<file path="src/rtl/stack_pkg.sv">
// Shared defaults and operation decode for the LIFO stack unit.
package stack_pkg;

  localparam int unsigned N_DEFAULT          = 8;
  localparam int unsigned DEPTH_LOG2_DEFAULT = 4;

  typedef enum logic [1:0] {
    IDLE = 2'b00,
    POP  = 2'b01,
    PUSH = 2'b10,
    SWAP = 2'b11
  } stack_op_e;

  // {push,pop} maps directly onto the enum encoding.
  function automatic stack_op_e decode_op(input logic push, input logic pop);
    return stack_op_e'({push, pop});
  endfunction

endpackage

</file>
<file path="src/rtl/stack_ram.sv">
// Stack storage: one falling-edge synchronous write port, one asynchronous read port, no reset.
module stack_ram #(
  parameter int unsigned N  = 8,
  parameter int unsigned AW = 4
) (
  input  logic          clk,
  input  logic          we,
  input  logic [AW-1:0] waddr,
  input  logic [N-1:0]  wdata,
  input  logic [AW-1:0] raddr,
  output logic [N-1:0]  rdata
);

  localparam int unsigned DEPTH = 2 ** AW;

  logic [N-1:0] mem [DEPTH];

  always_ff @(negedge clk) begin
    if (we) mem[waddr] <= wdata;
  end

  assign rdata = mem[raddr];

endmodule

</file>
<file path="src/rtl/stack_unit.sv">
// LIFO stack controller: count/pointer tracking, op decode, registered pop output and sticky error flags.
module stack_unit
  import stack_pkg::*;
#(
  parameter int unsigned N          = N_DEFAULT,
  parameter int unsigned DEPTH_LOG2 = DEPTH_LOG2_DEFAULT
) (
  input  logic                  clk,
  input  logic                  rst_n,
  input  logic                  clear,
  input  logic                  push,
  input  logic [N-1:0]          push_data,
  input  logic                  pop,
  output logic [N-1:0]          pop_data,
  output logic                  pop_valid,
  output logic [DEPTH_LOG2:0]   count,
  output logic [DEPTH_LOG2-1:0] sp,
  output logic                  full,
  output logic                  empty,
  output logic                  overflow,
  output logic                  underflow
);

  localparam int unsigned DEPTH = 2 ** DEPTH_LOG2;
  localparam int unsigned CW    = DEPTH_LOG2 + 1;
  localparam int unsigned AW    = DEPTH_LOG2;

  stack_op_e      op;
  logic [AW-1:0]  top_idx;
  logic [N-1:0]   top_data;
  logic           ram_we;
  logic [AW-1:0]  ram_waddr;

  logic [CW-1:0]  count_nxt;
  logic [N-1:0]   pop_data_nxt;
  logic           pop_valid_nxt;
  logic           overflow_nxt;
  logic           underflow_nxt;

  assign op      = decode_op(push, pop);
  assign sp      = count[AW-1:0];
  // sp-1 wraps to DEPTH-1 when full, which is exactly the top slot.
  assign top_idx = sp - AW'(1);
  assign full    = (count == CW'(DEPTH));
  assign empty   = (count == CW'(0));

  stack_ram #(
    .N  (N),
    .AW (AW)
  ) u_ram (
    .clk   (clk),
    .we    (ram_we),
    .waddr (ram_waddr),
    .wdata (push_data),
    .raddr (top_idx),
    .rdata (top_data)
  );

  // Next-state and memory-write decode; clear overrides every operation.
  always_comb begin
    count_nxt     = count;
    pop_data_nxt  = pop_data;
    pop_valid_nxt = 1'b0;
    overflow_nxt  = overflow;
    underflow_nxt = underflow;
    ram_we        = 1'b0;
    ram_waddr     = sp;

    if (clear) begin
      count_nxt     = CW'(0);
      overflow_nxt  = 1'b0;
      underflow_nxt = 1'b0;
    end else begin
      unique case (op)
        PUSH: begin
          if (full) begin
            overflow_nxt = 1'b1;
          end else begin
            ram_we    = 1'b1;
            ram_waddr = sp;
            count_nxt = count + CW'(1);
          end
        end
        POP: begin
          if (empty) begin
            underflow_nxt = 1'b1;
          end else begin
            pop_data_nxt  = top_data;
            pop_valid_nxt = 1'b1;
            count_nxt     = count - CW'(1);
          end
        end
        SWAP: begin
          pop_valid_nxt = 1'b1;
          if (empty) begin
            pop_data_nxt = push_data;
          end else begin
            pop_data_nxt = top_data;
            ram_we       = 1'b1;
            ram_waddr    = top_idx;
          end
        end
        default: ;
      endcase
    end
  end

  always_ff @(negedge clk or negedge rst_n) begin
    if (!rst_n) begin
      count     <= '0;
      pop_data  <= '0;
      pop_valid <= 1'b0;
      overflow  <= 1'b0;
      underflow <= 1'b0;
    end else begin
      count     <= count_nxt;
      pop_data  <= pop_data_nxt;
      pop_valid <= pop_valid_nxt;
      overflow  <= overflow_nxt;
      underflow <= underflow_nxt;
    end
  end

endmodule

</file>
<file path="config.mk">
export PLATFORM = ihp-sg13g2
export DESIGN_NAME = stack_unit
export DESIGN_NICKNAME = d
export VERILOG_FILES = /design/src/rtl/stack_pkg.sv /design/src/rtl/stack_ram.sv /design/src/rtl/stack_unit.sv
export SDC_FILE = /design/constraint.sdc
export NUM_CORES = 1
export LEC_CHECK = 0
export BUFFER_PORTS_ARGS = -buffer_cell sg13g2_buf_4
export CORE_MARGIN = 20
export CORE_UTILIZATION = 60
export DETAILED_ROUTE_END_ITERATION = 16
export PLACE_DENSITY = 0.85
export SYNTH_ARGS = -nofsm -noshare
export SYNTH_HDL_FRONTEND = slang
export SYNTH_SLANG_ARGS = --single-unit
</file>
<file path="constraint.sdc">
create_clock -name clk -period 1.7 [get_ports clk]
set_input_delay 0.17 -clock clk [delete_from_list [all_inputs] [get_ports clk]]
set_output_delay 0.17 -clock clk [all_outputs]
set_load 0.01 [all_outputs]
</file>
==> results of run 1 <==
critical path: stages (launching register included):
cell and delay [ns]:
dfrbpq_2 0.21, or3_1 0.20, or2_1 0.17, inv_4 0.04, buf_8 0.07
cells in the final DEF (no fill, tap or decap), drive strengths merged, types with 9 or more instances in the layout:
master | synthesis | final
and2 | 12 | 12
dfrbpq | 144 | 144
mux2 | 137 | 137
mux4 | 13 | 13
buf | 66 | 241
nand2 | 22 | 22
tiehi | 1 | 128
a21oi | 26 | 26
nand2b | 14 | 14
nor2 | 44 | 44
nor2b | 10 | 10
a221oi | 16 | 16
o21ai | 28 | 28
nor3 | 9 | 9
a22oi | 13 | 13
nand3 | 10 | 10
inv | 18 | 177
where the power goes:
group,total [mW],internal (mW),switching [mW]
clock network,5.23,3.10,2.13
logic,2.82,1.44,1.38
registers,6.48,5.98,0.499
total,14.5,10.5,4.01
metrics by stage:
stage / instance area (um2) / hold slack (ns) / power [mW] / setup TNS (ns) / worst slack (ns)
global route: 18300 / 0.322 / 14.9 / -10.89 / -0.445
detailed placement: 14900 / 0.277 / 8.86 / -61.23 / -0.563
finish: 18300 / 0.315 / 14.5 / -10.74 / -0.415
floorplan: 14200 / 0.260 / 8.13 / -27.84 / -0.345
CTS: 17900 / 0.296 / 13.8 / -2.97 / -0.309
global placement: 14900 / 0.272 / 8.75 / -56.13 / -0.545
cells by family (layout without fill, tap and decap cells):
kind of cell              count (synthesis)  after routing  synth area share
other                                     1            128          0.000556
xor gates and xnor gates                  6              6           0.00668
muxes                                   150            150             0.229
DFF                                     144            144             0.541
AOI/OAI and AO/OA                        86             86            0.0691
and+or+nand+nor                         137            137            0.0907
buffers and inverters                    84            418            0.0634
state kept, by name, summed over array words and instances, names as in the netlist:
name	count
count	5
overflow	1
pop_data	8
pop_valid	1
u_ram.mem	128
underflow	1
worst max-delay path by stage:
stage,cells past startpoint,slack [ns],end
3_3_place_gp,7,-0.55,u_ram.mem[6][3]$_DFFE_NP_
6_report,4,-0.42,empty
3_5_place_dp,7,-0.56,u_ram.mem[6][2]$_DFFE_NP_
5_1_grt,4,-0.45,empty
4_1_cts,4,-0.31,empty
2_1_floorplan,9,-0.34,u_ram.mem[1][1]$_DFFE_NP_
layer usage:
layer,routed length [um],vias up,share of wire,track usage
Metal1,-,3052,-,-
Metal2,18500,3436,0.44,0.368
Metal3,14900,847,0.36,0.187
Metal4,8070,56,0.19,0.0327
Metal5,426,-,0.010,0
area by class of cell:
class                   count  share of cell area
flip-flops and latches    144               0.386
multi-input cells         379               0.287
repair buffers            192               0.141
clock buffers              49              0.0820
tie cells                 128              0.0507
clock inverters           160              0.0475
inverters                  17             0.00574
what timing repair did:
| item | 4_1_cts | 5_1_grt |
|---|---|---|
| gates resized for setup | 69 | 56 |
| gates cloned | 0 | 0 |
| pin swaps | 13 | 15 |
| setup buffers | 28 | 31 |
| endpoints found under the setup margin | 141 | 160 |
| endpoints found under the hold margin | 0 | 0 |
==> metrics.yaml, run 1 <==
cells_and_area:
  fillers: 538
  final_nets: 1068
  final_util: 0.869
  diodes: 0
  syn_to_final_growth_pct: 40.6
  drive_gt1_frac: 0.195
  multi_input_comb_area_mm2: 0.00526
  regArea_mm2: 0.00708
  fin_cells: 1069
run_status:
  violations: "max-fanout violations, negative setup slack"
  status: "complete, but fails checks"
critical_path:
  path_max_fanout: 3
  crit_type: "reg -> out"
  rr_worst_depth: 10
  startpoint: "count[3]$_DFFE_NN0P_"
  cp-end-kind: "primary output"
  worst-r2r-setup-slack_ns: -0.08
  reg2reg_to: "u_ram.mem[11][2]$_DFFE_NP_"
  arrival_ns: 1.95
  rr_startpoint: "count[0]$_DFFE_NN0P_"
  crit_required_ns: 1.53
  worstSetupStartpointType: "register"
global_routing:
  grt_pass1_vias: 6761
  grt_pass1_wl_um: 54600
  grt_max_degree: 17
  antenna_found_initial: 0
  gr-total-overflow: 0
  track_usage: 0.140
clock_network:
  tritoncts: "built"
  clk_pin_slew_ns: 0.06
  cts-hold-fix-buffers: 0
  clk_path_buf_depth: 3
  clock_latency_ns: 0.44
  numCtsBuffers: 49
  cts.sinks: 144
  root_buffer: "buf_8"
  htreeDepth: 5
drt:
  routed_wl_um: 41900
  drt-pass1-iter-count: 5
  ant_nets: 0
  drc: 0
  drt-initial-drc-count: 936
  vias_per_cell: 6.91
  wire_per_inst_um: 39.2
  vias: 7391
logic_synthesis:
  yosysWarnings: 1
  synthCells: 608
  syn_avg_cell_area_um2: 21.5
  synth_cell_type_count: 37
  synth-seq-area-share: 0.541
  synth_top_cell_area_share: 0.541
  synth_seq_cells: 144
  synth.most_common_cell: "dfrbpq_1"
  synth_commonest_cells: "dfrbpq_1 (144), mux2_1 (136), nor2_1 (42), o21ai_1 (28)"
  yosysTopAreaCell: "dfrbpq_1"
  syn_area_mm2: 0.0130
  synthTopCellsByArea: "dfrbpq_1 (54%), mux2_1 (19%), mux4_1 (3.8%)"
  ys.flop_type: "dfrbpq_1"
power:
  p_leak_nw: 372
  ir_drop_uv: 17800
  power_density_mw_per_mm2: 793
run:
  drv_cap: 0
floorplanning:
  io_pins: 35
  die_h_um: 187
  fp.coreArea_mm2: 0.0211
  fp.dieArea_mm2: 0.0351
  die_w_um: 187
  start_util: 0.618
  fp-row-count: 38
  tap_cells: 0
timing:
  max_slew_margin: 0.817
  layout_setup_ws_ns: -0.415
  maxSlewViolCount: 0
  rsz0062_at_grt: "yes"
  hold_viol: 0
  drv_fanout: 1
  final-setup-viol-count: 137
  tightest_slew_ns: 0.458
  clock_skew_ns: 0.0541
placed_design:
  gp_congestion: 0.524
  dpl.hpwl_um: 20200
  port_buffers: 34
  dp_cells: 820
worst_hold_path:
  hp-class: "reg -> reg"
  hp-start: "u_ram.mem[8][2]$_DFFE_NP_"
  holdPathStages: 1
  whs_endpoint: "u_ram.mem[8][2]$_DFFE_NP_"
Power figures use the tool's default switching activity.
==> run 2: changes to the inputs <==
==> constraint.sdc (replaced) <==
create_clock -name clk -period 1.7 [get_ports clk]
set_input_delay 0.255 -clock clk [delete_from_list [all_inputs] [get_ports clk]]
set_output_delay 0.255 -clock clk [all_outputs]
set_load 0.01 [all_outputs]
==> run 2 against run 1 <==
The run still ends with max-fanout violations, negative setup slack unresolved. Highest routed layer unchanged. Sequential cell count unchanged. Register-to-register slack got worse by 0.37 ns. Largest power group unchanged. First-iteration DRC count is 6.1% lower.
==> metrics.yaml, run 2 (synthesis gave the netlist of run 1 again) <==
clock_network:
  htreeDepth: 5
  cts-hold-fix-buffers: 0
  clock_latency_ns: 0.45
  tritoncts: "built"
  clk_pin_slew_ns: 0.05
  numCtsBuffers: 49
  clk_path_buf_depth: 3
  cts.sinks: 144
  root_buffer: "buf_8"
cells_and_area:
  fin_cells: 1083
  final_util: 0.876
  drive_gt1_frac: 0.193
  final_cell_mix: "inv_1 (172), mux2_1 (135), dfrbpq_1 (128), tiehi (128), buf_1 (100)"
  final_nets: 1082
  top_register: "u_ram.mem"
  largest_registers: "u_ram.mem: 128 flops, pop_data: 8 flops, count: 5 flops"
  largest_reg_flops: 128
  syn_to_final_growth_pct: 41.7
  fin_area_mm2: 0.0185
  diodes: 0
  final_common_cell: "inv_1"
timing:
  drv_fanout: 1
  hold_viol: 0
  layout_setup_ws_ns: -0.525
  rsz0062_at_grt: "yes"
  whs_ns: 0.318
  clock_skew_ns: 0.0551
  maxSlewViolCount: 0
  fin_setup_tns_ns: -34.08
  tightest_slew_ns: 0.302
  final-setup-viol-count: 161
  max_slew_margin: 0.880
floorplanning:
  die_w_um: 187
  fp.dieArea_mm2: 0.0351
  fp.coreArea_mm2: 0.0211
  start_util: 0.618
  die_h_um: 187
  fp-row-count: 38
  tap_cells: 0
  io_pins: 35
drt:
  wire_per_inst_um: 40.0
  drt-pass1-iter-count: 5
  routed_wl_um: 43300
  vias: 7570
  ant_nets: 0
  drc: 0
  drt-initial-drc-count: 879
  vias_per_cell: 6.99
placed_design:
  dp_cells: 820
  place_area_mm2: 0.0150
  dpl.hpwl_um: 19600
  port_buffers: 34
  pre_cts_ws_ns: -0.576
  gp_congestion: 0.518
critical_path:
  arrival_ns: 1.97
  worst-r2r-setup-slack_ns: -0.45
  startpoint: "count[4]$_DFFE_NN0P_"
  path_max_fanout: 2
  rr_worst_depth: 21
  cp-end-kind: "primary output"
  worstSetupStartpointType: "register"
  rr_startpoint: "count[4]$_DFFE_NN0P_"
  crit_type: "reg -> out"
  reg2reg_to: "count[4]$_DFFE_NN0P_"
  crit_required_ns: 1.44
power:
  p_total_mw: 14.6
  power_density_mw_per_mm2: 790
  p_leak_nw: 368
  ir_drop_uv: 11900
global_routing:
  track_usage: 0.143
  grt_pass1_wl_um: 55500
  antenna_found_initial: 0
  grt_max_degree: 17
  gr-total-overflow: 0
  grt_pass1_vias: 6905
run_status:
  violations: "max-fanout violations, negative setup slack"
  status: "complete, but fails checks"
worst_hold_path:
  hp-start: "u_ram.mem[6][7]$_DFFE_NP_"
  hp-class: "reg -> reg"
  holdPathStages: 1
  whs_endpoint: "u_ram.mem[6][7]$_DFFE_NP_"
run:
  drv_cap: 0
-- run 2: changes by cell type in the layout (fill, tap and decap cells not counted), sizes merged --
cell,before,now
buf,241,255
-- run 2: critical path: stages, from the launching register on --
cell      delay (ns)
dfrbpq_2        0.20
buf_1           0.07
or3_1           0.14
or2_1           0.17
inv_4           0.05
buf_8           0.07
-- run 2: area by class of cell --
class                      instances  area [um2]
inverter                          17         109
sequential                       144        7080
multi-input combinational        379        5260
clock inverter                   160         871
tie                              128         929
fill                             512        2610
timing repair buffer             206        2740
clock buffer                      49        1500
-- run 2: power breakdown --
part,internal (mW),switching [mW],total (mW)
registers,5.98,0.507,6.49
logic,1.46,1.36,2.82
clock network,3.10,2.20,5.30
-- run 2: timing repair --
item | CTS | global route
setup buffers | 38 | 28
endpoints found under the setup margin | 146 | 155
pin swaps | 11 | 25
resized for setup | 62 | 63
-- run 2: worst max path at each step --
| stage | to | depth (start not counted) |
|---|---|---|
| 3_5_place_dp | u_ram.mem[2][0]$_DFFE_NP_ | 9 |
| 2_1_floorplan | u_ram.mem[1][1]$_DFFE_NP_ | 9 |
| 6_report | empty | 5 |
| 5_1_grt | empty | 5 |
| 4_1_cts | empty | 4 |
| 3_3_place_gp | u_ram.mem[11][6]$_DFFE_NP_ | 8 |
-- run 2: layer usage --
metal / vias to the layer above / track usage / routed length [um]
Metal2: 3552 / 0.364 / 19200
Metal5: - / 0 / 187
Metal3: 893 / 0.185 / 15100
Metal4: 47 / 0.0485 / 8740
Metal1: 3078 / - / -
==> run 3: changes to the inputs <==
--- a/config.mk
+++ b/config.mk
@@ -9,7 +9,7 @@
 export CORE_MARGIN = 20
 export CORE_UTILIZATION = 60
 export DETAILED_ROUTE_END_ITERATION = 16
-export PLACE_DENSITY = 0.85
+export PLACE_DENSITY = 0.81
 export SYNTH_ARGS = -nofsm -noshare
 export SYNTH_HDL_FRONTEND = slang
 export SYNTH_SLANG_ARGS = --single-unit
==> run 3 against run 2 <==
The flow still finishes with violations (max-fanout violations, negative setup slack). Final cell count decreased by 0.55%. First-iteration DRC count increased by 11%. Sequential power about the same. Critical path depth decreased by 1. Combinational power increased by 5%. Cell area increased by 1.2%. Register-to-register slack improved by 0.30 ns. Largest cell class unchanged. Largest power group unchanged.
==> metrics.yaml, run 3 (synthesis gave the netlist of run 1 again) <==
run_status:
  status: "complete, but fails checks"
  violations: "max-fanout violations, negative setup slack"
critical_path:
  arrival_ns: 1.93
  reg2reg_to: "pop_data[5]$_DFFE_NN0P_"
  cp_cell_sequence: "nor2_2 -> nand3_1 -> inv_2 -> buf_8"
  worst-r2r-setup-slack_ns: -0.15
  rr_worst_depth: 7
  crit_required_ns: 1.44
  cp-end-kind: "primary output"
  cp.depth: 4
  crit_family: "simple AND/OR/NAND/NOR gates"
  rr_startpoint: "count[0]$_DFFE_NN0P_"
  path_max_fanout: 3
  critical_path.endpoint: "full"
  worstSetupStartpointType: "register"
  max_stage_delay_ns: 0.20
  crit_type: "reg -> out"
  critPathBufInv: 2
  startpoint: "count[3]$_DFFE_NN0P_"
  critPathSlowestCell: "dfrbpq_2"
cells_and_area:
  largest_reg_flops: 128
  regArea_mm2: 0.00708
  final_nets: 1076
  final_common_cell: "inv_1"
  syn_to_final_growth_pct: 43.5
  final_cell_mix: "inv_1 (172), mux2_1 (136), dfrbpq_1 (128), tiehi (128), buf_8 (98)"
  fin_cells: 1077
  largest_registers: "u_ram.mem: 128 flops, pop_data: 8 flops, count: 5 flops"
  fillers: 500
  diodes: 0
  fin_area_mm2: 0.0187
  top_register: "u_ram.mem"
  multi_input_comb_area_mm2: 0.00528
  drive_gt1_frac: 0.208
global_routing:
  antenna_found_initial: 0
  grt_pass1_vias: 6782
  gr-total-overflow: 0
  track_usage: 0.135
  grt_pass1_wl_um: 53100
  grt_max_degree: 17
floorplanning:
  fp.dieArea_mm2: 0.0351
  start_util: 0.618
  io_pins: 35
  die_h_um: 187
  fp-row-count: 38
  die_w_um: 187
  tap_cells: 0
  fp.coreArea_mm2: 0.0211
clock_network:
  cts.sinks: 144
  clk_path_buf_depth: 3
  numCtsBuffers: 49
  clock_latency_ns: 0.43
  tritoncts: "built"
  htreeDepth: 5
  clk_pin_slew_ns: 0.03
  root_buffer: "buf_8"
  cts-hold-fix-buffers: 0
placed_design:
  place_area_mm2: 0.0150
  dp_cells: 824
  gp_congestion: 0.531
  port_buffers: 34
  dpl.hpwl_um: 20400
drt:
  vias: 7476
  routed_wl_um: 43000
  drt-pass1-iter-count: 5
  drc: 0
  vias_per_cell: 6.94
  drt-initial-drc-count: 979
  wire_per_inst_um: 39.9
  ant_nets: 0
power:
  power_density_mw_per_mm2: 787
  ir_drop_uv: 7520
  p_sw_mw: 4.11
  seqPwrFrac: 0.440
  combPwrFrac: 0.200
  p_leak_nw: 364
  p_sw_frac: 0.279
  p_clk_frac: 0.360
  intPower_mw: 10.6
timing:
  layout_setup_ws_ns: -0.486
  clock_skew_ns: 0.0461
  max_slew_margin: 0.884
  drv_fanout: 1
  rsz0062_at_grt: "yes"
  final-setup-viol-count: 161
  maxSlewViolCount: 0
  hold_viol: 0
  tightest_slew_ns: 0.291
run:
  drv_cap: 0
worst_hold_path:
  hp-class: "reg -> reg"
  holdPathStages: 1
[run 3: worst min-delay path by stage]
stage | to | slack (ns) | from
2_1_floorplan | u_ram.mem[11][5]$_DFFE_NP_ | 0.26 | u_ram.mem[11][5]$_DFFE_NP_
3_3_place_gp | underflow$_DFFE_NN0P_ | 0.28 | underflow$_DFFE_NN0P_
3_5_place_dp | overflow$_DFFE_NN0P_ | 0.28 | overflow$_DFFE_NN0P_
4_1_cts | u_ram.mem[10][5]$_DFFE_NP_ | 0.32 | u_ram.mem[10][5]$_DFFE_NP_
5_1_grt | u_ram.mem[7][6]$_DFFE_NP_ | 0.33 | u_ram.mem[7][6]$_DFFE_NP_
6_report | u_ram.mem[7][6]$_DFFE_NP_ | 0.32 | u_ram.mem[7][6]$_DFFE_NP_
[run 3: timing repair]
action | 4_1_cts | 5_1_grt
pin swaps | 8 | 27
endpoints found under the setup margin | 158 | 162
setup buffers | 19 | 31
gates resized for setup | 72 | 78
[run 3: stage by stage]
step | setup slack, ns | setup TNS [ns] | power, mW | hold slack [ns] | utilization
final | -0.486 | -27.83 | 14.7 | 0.318 | 0.887
after global routing | -0.565 | -29.38 | 15.1 | 0.328 | 0.887
after CTS | -0.391 | -12.09 | 13.8 | 0.318 | 0.853
after detailed placement | -0.702 | -70.24 | 8.88 | 0.281 | 0.711
after global placement | -0.671 | -65.81 | 8.79 | 0.276 | 0.711
after floorplan | -0.430 | -39.33 | 8.13 | 0.260 | -
[run 3: cell type report]
type                    instances  share of cell area
clock inverters               160              0.0465
inverters                      17             0.00582
repair buffers                200               0.157
flip-flops and latches        144               0.378
clock buffers                  49              0.0804
tie cells                     128              0.0496
multi-input cells             379               0.282
[run 3: power groups by stage]
stage | logic, mW | registers, mW | clock network [mW]
3_3_place_gp | 2.09 | 6.34 | 0.364
2_1_floorplan | 1.53 | 6.24 | 0.364
5_1_grt | 3.06 | 6.53 | 5.53
3_5_place_dp | 2.14 | 6.38 | 0.364
4_1_cts | 2.45 | 6.41 | 4.94
6_report | 2.95 | 6.49 | 5.30
[run 3: layer usage]
layer | vias to the layer above | wire length, um | GRT usage | share of wire
Metal5 | - | 309 | 0 | 0.0072
Metal4 | 46 | 7410 | 0.0329 | 0.17
Metal3 | 782 | 15000 | 0.178 | 0.35
Metal2 | 3569 | 20200 | 0.354 | 0.47
Metal1 | 3079 | - | - | -
